===== config.mk =====
export PLATFORM = asap7
export DESIGN_NAME = vga_scan_reader
export DESIGN_NICKNAME = d
export VERILOG_FILES = /design/src/rtl/vga_pkg.sv /design/src/rtl/vga_timing_gen.sv /design/src/rtl/vga_scan_reader.sv
export SDC_FILE = /design/constraint.sdc
export NUM_CORES = 1
export LEC_CHECK = 0
export BUFFER_PORTS_ARGS = -buffer_cell BUFx4_ASAP7_75t_R
export CORE_ASPECT_RATIO = 1.2
export CORE_UTILIZATION = 50
export CORNER = TC
export DETAILED_ROUTE_END_ITERATION = 16
export PLACE_DENSITY = 0.78
export SLEW_MARGIN = 20
export SYNTH_ARGS = -nofsm -noshare
export SYNTH_HDL_FRONTEND = slang
export SYNTH_HIERARCHICAL = 1
export SYNTH_MINIMUM_KEEP_SIZE = 0
export SYNTH_SLANG_ARGS = --single-unit

===== constraint.sdc =====
# times in ps, capacitances in fF
create_clock -name Clock -period 375 [get_ports Clock]
set_input_delay 75 -clock Clock [delete_from_list [all_inputs] [get_ports Clock]]
set_output_delay 75 -clock Clock [all_outputs]
set_load 10 [all_outputs]

===== src/rtl/vga_pkg.sv =====
// Shared VGA definitions: 640x480@60 timing, the 320x240 RGB444 frame
// buffer geometry and the pixel type. The buffer RAM and its writers use
// the same package.
package vga_pkg;

    // Horizontal timing in pixels
    localparam int H_ACTIVE = 640;
    localparam int H_FP     = 16;
    localparam int H_SYNC   = 96;
    localparam int H_BP     = 48;
    localparam int H_TOTAL  = H_ACTIVE + H_FP + H_SYNC + H_BP;

    // Vertical timing in lines
    localparam int V_ACTIVE = 480;
    localparam int V_FP     = 10;
    localparam int V_SYNC   = 2;
    localparam int V_BP     = 33;
    localparam int V_TOTAL  = V_ACTIVE + V_FP + V_SYNC + V_BP;

    // Frame buffer geometry, upscaled 2x on the screen
    localparam int IMG_W    = 320;
    localparam int IMG_H    = 240;
    localparam int PIX_W    = 12;
    localparam int ROW_W    = 8;
    localparam int COL_W    = 9;

    // Width of the beam position counters (800 pixels / 525 lines fit in 10 bits)
    localparam int CNT_W    = 10;

    typedef logic [PIX_W-1:0] pixel_t;

    // RGB444 word as stored in the frame buffer, red in the top nibble
    typedef struct packed {
        logic [3:0] r;
        logic [3:0] g;
        logic [3:0] b;
    } rgb444_t;

    localparam rgb444_t RGB_BLACK = '0;

    // True when a counter value lies in [first, first+len)
    function automatic logic inSpan(input logic [CNT_W-1:0] cnt, input int first, input int len);
        return (int'(cnt) >= first) && (int'(cnt) < first + len);
    endfunction

endpackage


===== src/rtl/vga_timing_gen.sv =====
// VGA beam timing: pixel-clock divider, horizontal/vertical position
// counters, raw active-low syncs, the active-video flag and the
// start-of-frame tick. Everything advances only while enabled.
module vga_timing_gen #(
    parameter int PIX_DIV  = 2,
    parameter int H_ACTIVE = vga_pkg::H_ACTIVE,
    parameter int H_FP     = vga_pkg::H_FP,
    parameter int H_SYNC   = vga_pkg::H_SYNC,
    parameter int H_BP     = vga_pkg::H_BP,
    parameter int V_ACTIVE = vga_pkg::V_ACTIVE,
    parameter int V_FP     = vga_pkg::V_FP,
    parameter int V_SYNC   = vga_pkg::V_SYNC,
    parameter int V_BP     = vga_pkg::V_BP
) (
    input  logic                      i_clk,
    input  logic                      i_rst,
    input  logic                      i_enable,
    output logic                      o_pixTick,
    output logic                      o_frameTick,
    output logic [vga_pkg::CNT_W-1:0] o_hCnt,
    output logic [vga_pkg::CNT_W-1:0] o_vCnt,
    output logic                      o_hsyncRaw,
    output logic                      o_vsyncRaw,
    output logic                      o_active
);
    import vga_pkg::*;

    localparam int H_PERIOD = H_ACTIVE + H_FP + H_SYNC + H_BP;
    localparam int V_PERIOD = V_ACTIVE + V_FP + V_SYNC + V_BP;

    // A one-clock-per-pixel build still needs a one-bit divider register
    localparam int DIV_W = (PIX_DIV > 1) ? $clog2(PIX_DIV) : 1;

    localparam logic [DIV_W-1:0] DIV_LAST = DIV_W'(PIX_DIV - 1);
    localparam logic [CNT_W-1:0] H_LAST   = CNT_W'(H_PERIOD - 1);
    localparam logic [CNT_W-1:0] V_LAST   = CNT_W'(V_PERIOD - 1);

    logic [DIV_W-1:0] r_div;
    logic [CNT_W-1:0] r_hCnt;
    logic [CNT_W-1:0] r_vCnt;
    logic             r_firstPending;

    logic w_pixTick;
    logic w_hWrap;
    logic w_vWrap;

    // Reset is folded in so no tick (and so no frame pulse) can appear
    // while reset is held, whatever the divider held before it.
    assign w_pixTick = i_enable && !i_rst && (r_div == DIV_LAST);
    assign w_hWrap   = (r_hCnt == H_LAST);
    assign w_vWrap   = (r_vCnt == V_LAST);

    // Pixel divider: free-runs 0..PIX_DIV-1 while enabled, freezes otherwise
    always_ff @(posedge i_clk) begin
        if (i_rst) begin
            r_div <= '0;
        end else if (i_enable) begin
            r_div <= (r_div == DIV_LAST) ? '0 : r_div + 1'b1;
        end
    end

    // Horizontal position: one step per pixel, wrapping at the end of the line
    always_ff @(posedge i_clk) begin
        if (i_rst) begin
            r_hCnt <= '0;
        end else if (w_pixTick) begin
            r_hCnt <= w_hWrap ? '0 : r_hCnt + 1'b1;
        end
    end

    // Vertical position: one step per completed line, wrapping at frame end
    always_ff @(posedge i_clk) begin
        if (i_rst) begin
            r_vCnt <= '0;
        end else if (w_pixTick && w_hWrap) begin
            r_vCnt <= w_vWrap ? '0 : r_vCnt + 1'b1;
        end
    end

    // Remembers that the first pixel after reset has not been ticked yet
    always_ff @(posedge i_clk) begin
        if (i_rst) begin
            r_firstPending <= 1'b1;
        end else if (w_pixTick) begin
            r_firstPending <= 1'b0;
        end
    end

    // Frame boundary: the tick that wraps both counters, or the very first
    // tick after reset so a consumer can lock on without waiting a frame.
    assign o_frameTick = w_pixTick && (r_firstPending || (w_hWrap && w_vWrap));

    assign o_pixTick  = w_pixTick;
    assign o_hCnt     = r_hCnt;
    assign o_vCnt     = r_vCnt;
    assign o_hsyncRaw = !inSpan(r_hCnt, H_ACTIVE + H_FP, H_SYNC);
    assign o_vsyncRaw = !inSpan(r_vCnt, V_ACTIVE + V_FP, V_SYNC);
    assign o_active   = (int'(r_hCnt) < H_ACTIVE) && (int'(r_vCnt) < V_ACTIVE);

endmodule


===== src/rtl/vga_scan_reader.sv =====
// Scans a 320x240 RGB444 frame buffer onto a 640x480 VGA raster. Each
// buffer pixel covers a 2x2 block of screen pixels. The buffer is read
// combinationally; colour and syncs are registered together on the pixel
// tick so they leave the block aligned, one pixel behind the counters.
module vga_scan_reader #(
    parameter int PIX_DIV  = 2,
    parameter int H_ACTIVE = vga_pkg::H_ACTIVE,
    parameter int H_FP     = vga_pkg::H_FP,
    parameter int H_SYNC   = vga_pkg::H_SYNC,
    parameter int H_BP     = vga_pkg::H_BP,
    parameter int V_ACTIVE = vga_pkg::V_ACTIVE,
    parameter int V_FP     = vga_pkg::V_FP,
    parameter int V_SYNC   = vga_pkg::V_SYNC,
    parameter int V_BP     = vga_pkg::V_BP
) (
    input  logic                      Clock,
    input  logic                      Reset,
    input  logic                      enable,
    output logic [vga_pkg::ROW_W-1:0] row_read,
    output logic [vga_pkg::COL_W-1:0] col_read,
    input  logic [vga_pkg::PIX_W-1:0] ram_pixel_in,
    output logic [3:0]                vga_r,
    output logic [3:0]                vga_g,
    output logic [3:0]                vga_b,
    output logic                      vga_hsync,
    output logic                      vga_vsync,
    output logic                      frame_start
);
    import vga_pkg::*;

    logic             w_pixTick;
    logic             w_frameTick;
    logic [CNT_W-1:0] w_hCnt;
    logic [CNT_W-1:0] w_vCnt;
    logic             w_hsyncRaw;
    logic             w_vsyncRaw;
    logic             w_active;
    logic [2:0]       w_unusedCntBits;

    rgb444_t r_rgb;
    logic    r_hsync;
    logic    r_vsync;

    vga_timing_gen #(
        .PIX_DIV  (PIX_DIV),
        .H_ACTIVE (H_ACTIVE),
        .H_FP     (H_FP),
        .H_SYNC   (H_SYNC),
        .H_BP     (H_BP),
        .V_ACTIVE (V_ACTIVE),
        .V_FP     (V_FP),
        .V_SYNC   (V_SYNC),
        .V_BP     (V_BP)
    ) u_timing (
        .i_clk       (Clock),
        .i_rst       (Reset),
        .i_enable    (enable),
        .o_pixTick   (w_pixTick),
        .o_frameTick (w_frameTick),
        .o_hCnt      (w_hCnt),
        .o_vCnt      (w_vCnt),
        .o_hsyncRaw  (w_hsyncRaw),
        .o_vsyncRaw  (w_vsyncRaw),
        .o_active    (w_active)
    );

    // Dropping the counter LSBs gives the 2x upscale. Addresses are parked
    // at 0 in blanking so the RAM sees a stable address there.
    assign row_read = w_active ? w_vCnt[8:1] : '0;
    assign col_read = w_active ? w_hCnt[9:1] : '0;

    // The scaled-away LSBs and the spare top bit of the line counter
    assign w_unusedCntBits = {w_vCnt[9], w_vCnt[0], w_hCnt[0]};

    // Output stage: reset wins over enable; disabling blanks at once; otherwise
    // colour and syncs are captured together once per pixel.
    always_ff @(posedge Clock) begin
        if (Reset) begin
            r_rgb   <= RGB_BLACK;
            r_hsync <= 1'b1;
            r_vsync <= 1'b1;
        end else if (!enable) begin
            r_rgb   <= RGB_BLACK;
            r_hsync <= 1'b1;
            r_vsync <= 1'b1;
        end else if (w_pixTick) begin
            r_rgb   <= w_active ? rgb444_t'(ram_pixel_in) : RGB_BLACK;
            r_hsync <= w_hsyncRaw;
            r_vsync <= w_vsyncRaw;
        end
    end

    assign vga_r       = r_rgb.r;
    assign vga_g       = r_rgb.g;
    assign vga_b       = r_rgb.b;
    assign vga_hsync   = r_hsync;
    assign vga_vsync   = r_vsync;
    assign frame_start = w_frameTick;

endmodule


== Word-level counts from Yosys, hierarchy flattened ==
Cells that the tools add are included.
Widths: inputs -> output; s select.
Word-level totals
  input bits: 15
  logic and storage cells: 40
  output and inout bits: 32
  register bits: 36
Operators by class
  add/sub/neg operators: 3
  magnitude comparators: 6
  muxes and demuxes: 6
  bitwise gates (word level): 1
  reduce and logical (&&, ||, !) cells: 13
  equality and inequality tests: 2
Operators by type and width (count)
  $add 10x1->10 const B: 2
  $eq 10x10->1 const B: 2
  $lt 10x10->1 const B: 2
  $lt 10x9->1 const B: 2
  $mux 10: 2
  $mux 12: 1
  $ge 10x10->1 const B: 1
  $ge 10x9->1 const B: 1
  $mux 9: 1
  $logic_and 1x1->1: 8
  $mux 8: 1
  $logic_not 1->1: 3
  $reduce_or 2->1: 1
  $add 1x1->1 const B: 1
  $logic_or 1x1->1: 1
  $mux 1: 1
  $not 1->1: 1

== Logic depth before layout (Yosys ltp) ==
Gate-level depths: netlist (run 1).
  depth after elaboration: 4
  gate-level depth with buffers: 7
  mapped depth without buffers: 6

== Hierarchy ==
Netlist (run 1), hierarchy kept.
By module, submodules not included
  vga_timing_gen: area an instance 16.942 um^2, times used 1, sequential area each 6.415 um^2, cells an instance 136
  vga_scan_reader: area an instance 11.037 um^2, times used 1, sequential area each 4.082 um^2, cells an instance 97

== Worst setup path after synthesis (run 1) ==
No wires, ideal clock.
  path kind: input -> output
  from: in Reset
  to: out frame_start
  setup slack: 62.5 ps
  cell stages on the path: 4
  data arrival time: 237.5 ps
  required time: 300.0 ps
  buffers on the path: 0
  cells stage by stage: OR4x1 -> OR4x1 -> NOR2x1 -> AO22x1
On the way
  longest elaborated chain between the ends: 4
Ends and longest elaborated chain
  start, declared: RTL line vga_scan_reader.sv:17  | input logic Reset,
  $logic_not 1->1: RTL line vga_timing_gen.sv:49  | assign w_pixTick = i_enable && !i_rst && (r_div == DIV_LAST);
  $logic_and 1x1->1 (2 in a row): RTL line vga_timing_gen.sv:49
  $logic_and 1x1->1: RTL line vga_timing_gen.sv:91  | assign o_frameTick = w_pixTick && (r_firstPending || (w_hWrap && w_vWrap));
  end, declared: RTL line vga_scan_reader.sv:27  | output logic frame_start
Every way passes these cells.

== Worst setup path after layout (run 1) ==
  from: reg u_timing.r_hCnt[2] (netlist: u_timing/o_hCnt[2])
  to: out frame_start
On the way
  longest elaborated chain between the ends: 4
Ends and longest elaborated chain
  start, declared: RTL line vga_timing_gen.sv:39  | logic [CNT_W-1:0] r_hCnt;
  start signal, assigned: RTL line vga_timing_gen.sv:67  | r_hCnt <= w_hWrap ? '0 : r_hCnt + 1'b1;
  $eq 10x10->1: RTL line vga_timing_gen.sv:50  | assign w_hWrap = (r_hCnt == H_LAST);
  $logic_and 1x1->1: RTL line vga_timing_gen.sv:91
  $logic_or 1x1->1: RTL line vga_timing_gen.sv:91
  $logic_and 1x1->1: RTL line vga_timing_gen.sv:91
Every way passes these cells.

==> results.md, run 1 <==
- Run status: completed
- Worst-Skew Late Latency: 53 ps
- Clock sinks: 36
- Int Power: 0.1744 mW
- CTS Buf Count: 5
- Hold Buf Count CTS: 0
- Worst Setup Start Kind: flip-flop
- WP data required: approximately 300 ps
- Drc violations: 0
- Fin. Hold Viols: 0
- CTS tree: built
- Setup TNS: 0 ps
- Overflow left after global routing: 0
- Bufs on Longest Clock Path: 2
- Hold_sp: enable
- Share of cells above drive strength 1: 44.67%
- Vias per cell: 5.798
- Core footprint: around 55 sq um
- Chip width: 8.823 um
- Clock Skew: 4.974 ps
- Port buffer count: 46
- Slew at the pin closest to its max-slew limit: between 100 and 150 ps
- Synthesis-to-finish area growth: 27.87%
- Syn Std Cell Area: 27.94 sq um
- Mapped Cells: roughly 230
- Synth warnings: 33
- CP arrival: 290 ps
- RSZ-0062 raised after global routing: false
- Nature of the critical path endpoint: output port
- Tmin final: 364.8 ps
- R2r endpoint: u_timing/o_hCnt[9]
- Leakage: roughly 40 nW
- WL/cell: 1.462 um
- Seq pwr share: around 50%
- DP Cell Count: 332
- Period utilisation layout: 97.29%
- Mapped Nets: ~250
- GP Congestion: 0.4897
- Clk pwr share: ~41%
- Combinational group share of total power: 7.3%
- Fin nets: 305
- Antenna diodes: 0
- First-pass DRT Iterations: 3
- Final setup vio count: 0
- Root Driver: BUFx2
- Detailed Place HPWL: between 300 and 400 um
- Die area: around 90 sq um
- Syn avg cell area: approximately 0.12 sq um
- PwrDens: 6287 mW/mm^2
- I/O pins: 47
- Reg2Reg Setup Slack: 67 ps
- Max_slew headroom: 60.25%
- Hold Path Class: in2reg
- Largest net degree at the start of global routing: 27
- H-Tree Depth: 2
- WS Path Type: reg2out
- Cell Rows: 30
- Sink of the worst hold path: u_timing/r_firstPending
- Fillers: 344
- Fmax: 2741 MHz
- Sw Pwr: 0.05014 mW
- Vias in the first global route: roughly 2000
- Total track usage: 7.333%
- Reg2reg start: u_timing/o_hCnt[1]
- Hold Slack: between 50 and 60 ps
- Final Non-Filler Cells: approximately 350
- Sw frac: about 22%
- Via Count: 2035
- Worst-path clk slew: 37 ps
- Hold Path Cell Cnt: 3
- First-pass GRT wire length: about 840 um
- WL final: about 510 um
- Max-slew violations: 0
- Max_cap viols: 0
- Antenna-violating nets left: 0
- CP Max Fanout: 4
- Cells on worst reg2reg path: 6
- Peak supply drop: 1.885 mV
- Starting Density: between 50% and 60%
- Initial DRC Count: 16
- Chip height: 10.19 um
state kept, by name, summed over array words and instances (netlist names):
name and count:
u_timing/o_hCnt 10, u_timing/o_vCnt 10, u_timing/r_div 1, u_timing/r_firstPending 1, vga_b 4, vga_g 4, vga_hsync 1, vga_r 4
vga_vsync 1
power by group through the flow:
stage          Combinational (mW)  Clock [mW]  Sequential [mW]
6_report                   0.0164      0.0928            0.115
5_1_grt                    0.0171      0.0969            0.115
4_1_cts                    0.0162      0.0933            0.115
3_5_place_dp               0.0160           0            0.121
3_3_place_gp               0.0160           0            0.121
2_1_floorplan              0.0111           0            0.121
area by class of cell:
class / instances / area, sq um / area share (%)
clock buffers: 7 / 1.006 / 2.816
clock inverters: 1 / 0.07290 / 0.2041
inverters: 41 / 1.823 / 5.102
repair buffers: 61 / 6.007 / 16.82
multi-input cells: 145 / 14.55 / 40.73
well taps: 60 / 1.750 / 4.898
flip-flops and latches: 36 / 10.51 / 29.43
critical path: stages, from the launching register on:
cell	delay, ps
DFFHQNx1	69
OR4x1	39
OR4x1	44
NOR2x1	21
AO22x1	27
BUFx4	34
worst max path at each step:
stage,from,endpoint,cells after the start
2_1_floorplan,Reset,frame_start,4
3_3_place_gp,Reset,frame_start,6
3_5_place_dp,Reset,frame_start,6
4_1_cts,u_timing/o_hCnt[5],frame_start,5
5_1_grt,u_timing/o_hCnt[0],frame_start,5
6_report,u_timing/o_hCnt[2],frame_start,5
layer usage:
| metal | share of wire [%] | wire length (um) | GRT usage [%] | vias to the layer above |
|---|---|---|---|---|
| M7 | 0 | 0 | 0 | - |
| M2 | 40 | 206 | 15.17 | 1058 |
| M6 | 0 | 0 | 0 | 0 |
| M4 | 6.8 | 35 | 2.126 | 25 |
| M3 | 49 | 250 | 15.24 | 97 |
| M5 | 4.1 | 21 | 3.079 | 0 |
| M1 | - | - | - | 855 |
placed cells by master, fill, tap and decap left out:
| master | n |
|---|---|
| AND2x2 | 30 |
| INVx1 | 39 |
| BUFx2 | 5 |
| NAND2x1 | 3 |
| AOI21x1 | 1 |
| AND3x2 | 2 |
| BUFx3 | 15 |
| OR3x1 | 6 |
| OAI21x1 | 6 |
| AO21x1 | 5 |
| INVx2 | 2 |
| INVx3 | 1 |
| AND4x1 | 3 |
| BUFx10 | 1 |
| XNOR2x1 | 6 |
| AO22x1 | 1 |
| OA211x2 | 1 |
| DFFHQNx1 | 35 |
| OR2x2 | 5 |
| XNOR2x2 | 6 |
| OR4x1 | 11 |
| AND3x1 | 23 |
| OR5x1 | 5 |
| AND2x4 | 1 |
| BUFx24 | 1 |
| BUFx4 | 46 |
| NOR2x1 | 17 |
| DFFHQNx2 | 1 |
| OA21x2 | 13 |
per-stage QoR:
stage | setup WS [ps] | util, % | power, mW | cell area [sq um]
final | 10.16 | 65.33 | 0.2246 | 35.72
after global routing | 0.4383 | 65.33 | 0.2294 | 35.72
after CTS | 1.479 | 63.87 | 0.2250 | 34.92
after detailed placement | 33.11 | 61.55 | 0.1367 | 33.65
after global placement | 33.50 | 61.55 | 0.1367 | 33.65
after floorplan | 62.52 | - | 0.1316 | 27.94
what timing repair did:
item | CTS | global route
endpoints found under the setup margin | 18 | 18
setup buffers | 2 | 9
hold endpoints to repair | 0 | 0
cloned | 0 | 0
gates resized for setup | 1 | 1
(Power assumes the default switching activity.)
==> inputs of run 2 (changes only) <==
==> constraint.sdc (replaced) <==
# times in ps, capacitances in fF
create_clock -name Clock -period 375 [get_ports Clock]
set_input_delay 56.25 -clock Clock [delete_from_list [all_inputs] [get_ports Clock]]
set_output_delay 56.25 -clock Clock [all_outputs]
set_load 10 [all_outputs]
==> run 2 against run 1 <==
Flip-flop and latch count did not move. Global-route usage fell by 0.17 points. Cell area shrank 4.2%. Combinational power decreased by 2%. Core utilization down 2.7 points. Via count is 5.1% lower.
==> results.md, run 2 (same netlist as run 1, synthesis figures left out) <==
- Cell Rows: 30 (unchanged)
- Final setup vio count: 0 (unchanged)
- Total power after layout: 0.1942 mW (-14%)
- GP Congestion: 0.5185 (+5.9%)
- Worst-path clk slew: 33 ps (-4 ps)
- M3 usage: 13.80% (-1.4 points)
- CTS tree: built
- Overflow left after global routing: 0 (unchanged)
- Clock sinks: 36 (unchanged)
- Hold Path Class: in2reg
- Peak supply drop: 1.306 mV (-31%)
- Slew at the pin closest to its max-slew limit: 124.4 ps (-2.792 ps)
- Drc violations: 0 (unchanged)
- Global routing usage on M4: 2.403% (+0.28 points)
- WL/cell: 1.426 um (-2.4%)
- CP top delay family: simple AND/OR/NAND/NOR gates
- Fillers: 330 (-4.1%)
- CTS Buf Count: 5 (unchanged)
- Starting Density: 51.09% (unchanged)
- Setup TNS: 0 ps (unchanged)
- CP Max Fanout: 22 (+18)
- DP Cell Count: 331 (-0.30%)
- Slowest CP cell: DFFHQNx1
- WP data required: 319 ps (+19 ps)
- WL final: 482 um (-6.0%)
- Largest net degree at the start of global routing: 26 (-3.7%)
- GR Util M2: 15.45% (+0.27 points)
- Bufs on Longest Clock Path: 2 (unchanged)
- Run status: completed
- CP arrival: 305 ps (+15 ps)
- Biggest cell delay along the critical path: 72 ps (+3 ps)
- Initial DRC Count: 18 (+2)
- Max_slew headroom: 61.12% (+0.87 points)
- Share of cells above drive strength 1: 41.73% (-2.9 points)
- Worst Setup Start Kind: flip-flop
- RSZ-0062 raised after global routing: false
- I/O pins: 47 (unchanged)
- Most frequent cells in the layout: BUFx4, INVx1, DFFHQNx1, AND2x2, AND3x1
- Critical-path cell list: OR3x1, OR2x2, AND3x2, AND2x2, BUFx4
- Antenna-violating nets left: 0 (unchanged)
- Period utilisation layout: 96.34% (-0.95 points)
- H-Tree Depth: 2 (unchanged)
- Vias per cell: 5.716 (-1.4%)
- First-pass GRT wire length: 812 um (-3.4%)
- M4 wire len: 36 um (+2.9%)
- Fin. Hold Viols: 0 (unchanged)
- Fin nets: 293 (-3.9%)
- Hold Slack: 33.92 ps (-17.12 ps)
- Max-slew violations: 0 (unchanged)
- Vias in the first global route: 1908 (-2.5%)
- Tmin final: 361.3 ps (-3.554 ps)
- Antenna diodes: 0 (unchanged)
- Post-Route Utilization: 62.59% (-2.7 points)
- Grt peak-use layer: M2
- WS Path Type: reg2out
- Final Non-Filler Cells: 338 (-3.7%)
- Wire length on M2: 203 um (-1.5%)
- Area of the multi-input gates: 14.55 sq um (unchanged)
- Worst-Skew Late Latency: 52 ps (about the same)
- Root Driver: BUFx2
- First-pass DRT Iterations: 3 (unchanged)
- M3 Wirelength: 221 um (-12%)
- Fmax: 2768 MHz (+0.98%)
- Nature of the critical path endpoint: output port
- Port buffer count: 46 (unchanged)
- Die area: 89.89 sq um (unchanged)
- Max_cap viols: 0 (unchanged)
- Clock Skew: 5.074 ps (+0.09979 ps)
- Critical path buffer and inverter count: 1 (unchanged)
- Register area: 10.50 sq um (-0.14%)
- Leakage: 37.71 nW (-8.0%)
- Core footprint: 54.68 sq um (unchanged)
- Total track usage: 7.164% (-0.17 points)
- Detailed Place HPWL: 369.2 um (-3.6%)
- Chip width: 8.823 um (unchanged)
- Synthesis-to-finish area growth: 22.50%
- Via Count: 1932 (-5.1%)
- Chip height: 10.19 um (unchanged)
- Commonest non-fill, non-tap cell in the layout: BUFx4
- PwrDens: 5674 mW/mm^2 (-9.8%)
run 2: cell types whose count changed in the layout (fill, tap and decap cells not counted):
| cell | previous run | this run |
|---|---|---|
| BUFx2 | 5 | 6 |
| DFFHQNx1 | 35 | 36 |
| BUFx24 | 1 | 0 |
| DFFHQNx2 | 1 | 0 |
| INVx3 | 1 | 0 |
| BUFx3 | 15 | 3 |
run 2: path summary, 6_finish.rpt:
check                                             start                      end  slack [ps]  depth (start not counted)
worst max-delay path                 u_timing/o_vCnt[5]              col_read[3]          14                          5
worst min-delay path                             enable  u_timing/r_firstPending          34                          3
worst max register to register       u_timing/o_hCnt[1]       u_timing/o_hCnt[9]          73                          5
worst min register to register  u_timing/r_firstPending  u_timing/r_firstPending          62                          2
run 2: layer usage:
layer / vias up / part of all wire (%)
M7: - / 0
M6: 0 / 0
M5: 0 / 4.4
M4: 26 / 7.5
M3: 88 / 46
M2: 989 / 42
M1: 829 / -
run 2: final cells by class:
type | count | share of cell area, %
Multi-Input combinational cell | 145 | 42.52
Sequential cell | 36 | 30.68
Tap cell | 60 | 5.113
Inverter | 41 | 5.326
Clock buffer | 7 | 1.875
Timing Repair Buffer | 49 | 14.49
run 2: through the flow:
stage | worst slack (ps) | cell area (sq um)
2_1_floorplan | 81.46 | 27.94
3_3_place_gp | 47.36 | 33.56
3_5_place_dp | 40.65 | 33.56
4_1_cts | 12.00 | 34.22
5_1_grt | 0.6886 | 34.22
6_report | 13.72 | 34.22
run 2: report_power, final:
part / switching [mW] / internal [mW] / total, mW
Clock: 0.0352 / 0.0273 / 0.0626
Combinational: 0.00821 / 0.00776 / 0.0160
Sequential: 0.00123 / 0.114 / 0.116
run 2: what timing repair did:
item                                    CTS  global route
setup buffers                             0             0
hold buffers                              0             0
endpoints found under the setup margin   17             0
gates resized for setup                   1             0
run 2: worst reg2reg max path: cells and delay by family (launching register included):
kind | cells | stage delay [ps]
AND/OR/NAND/NOR | 4 | 198
flip-flops | 1 | 77
XOR/XNOR | 1 | 14
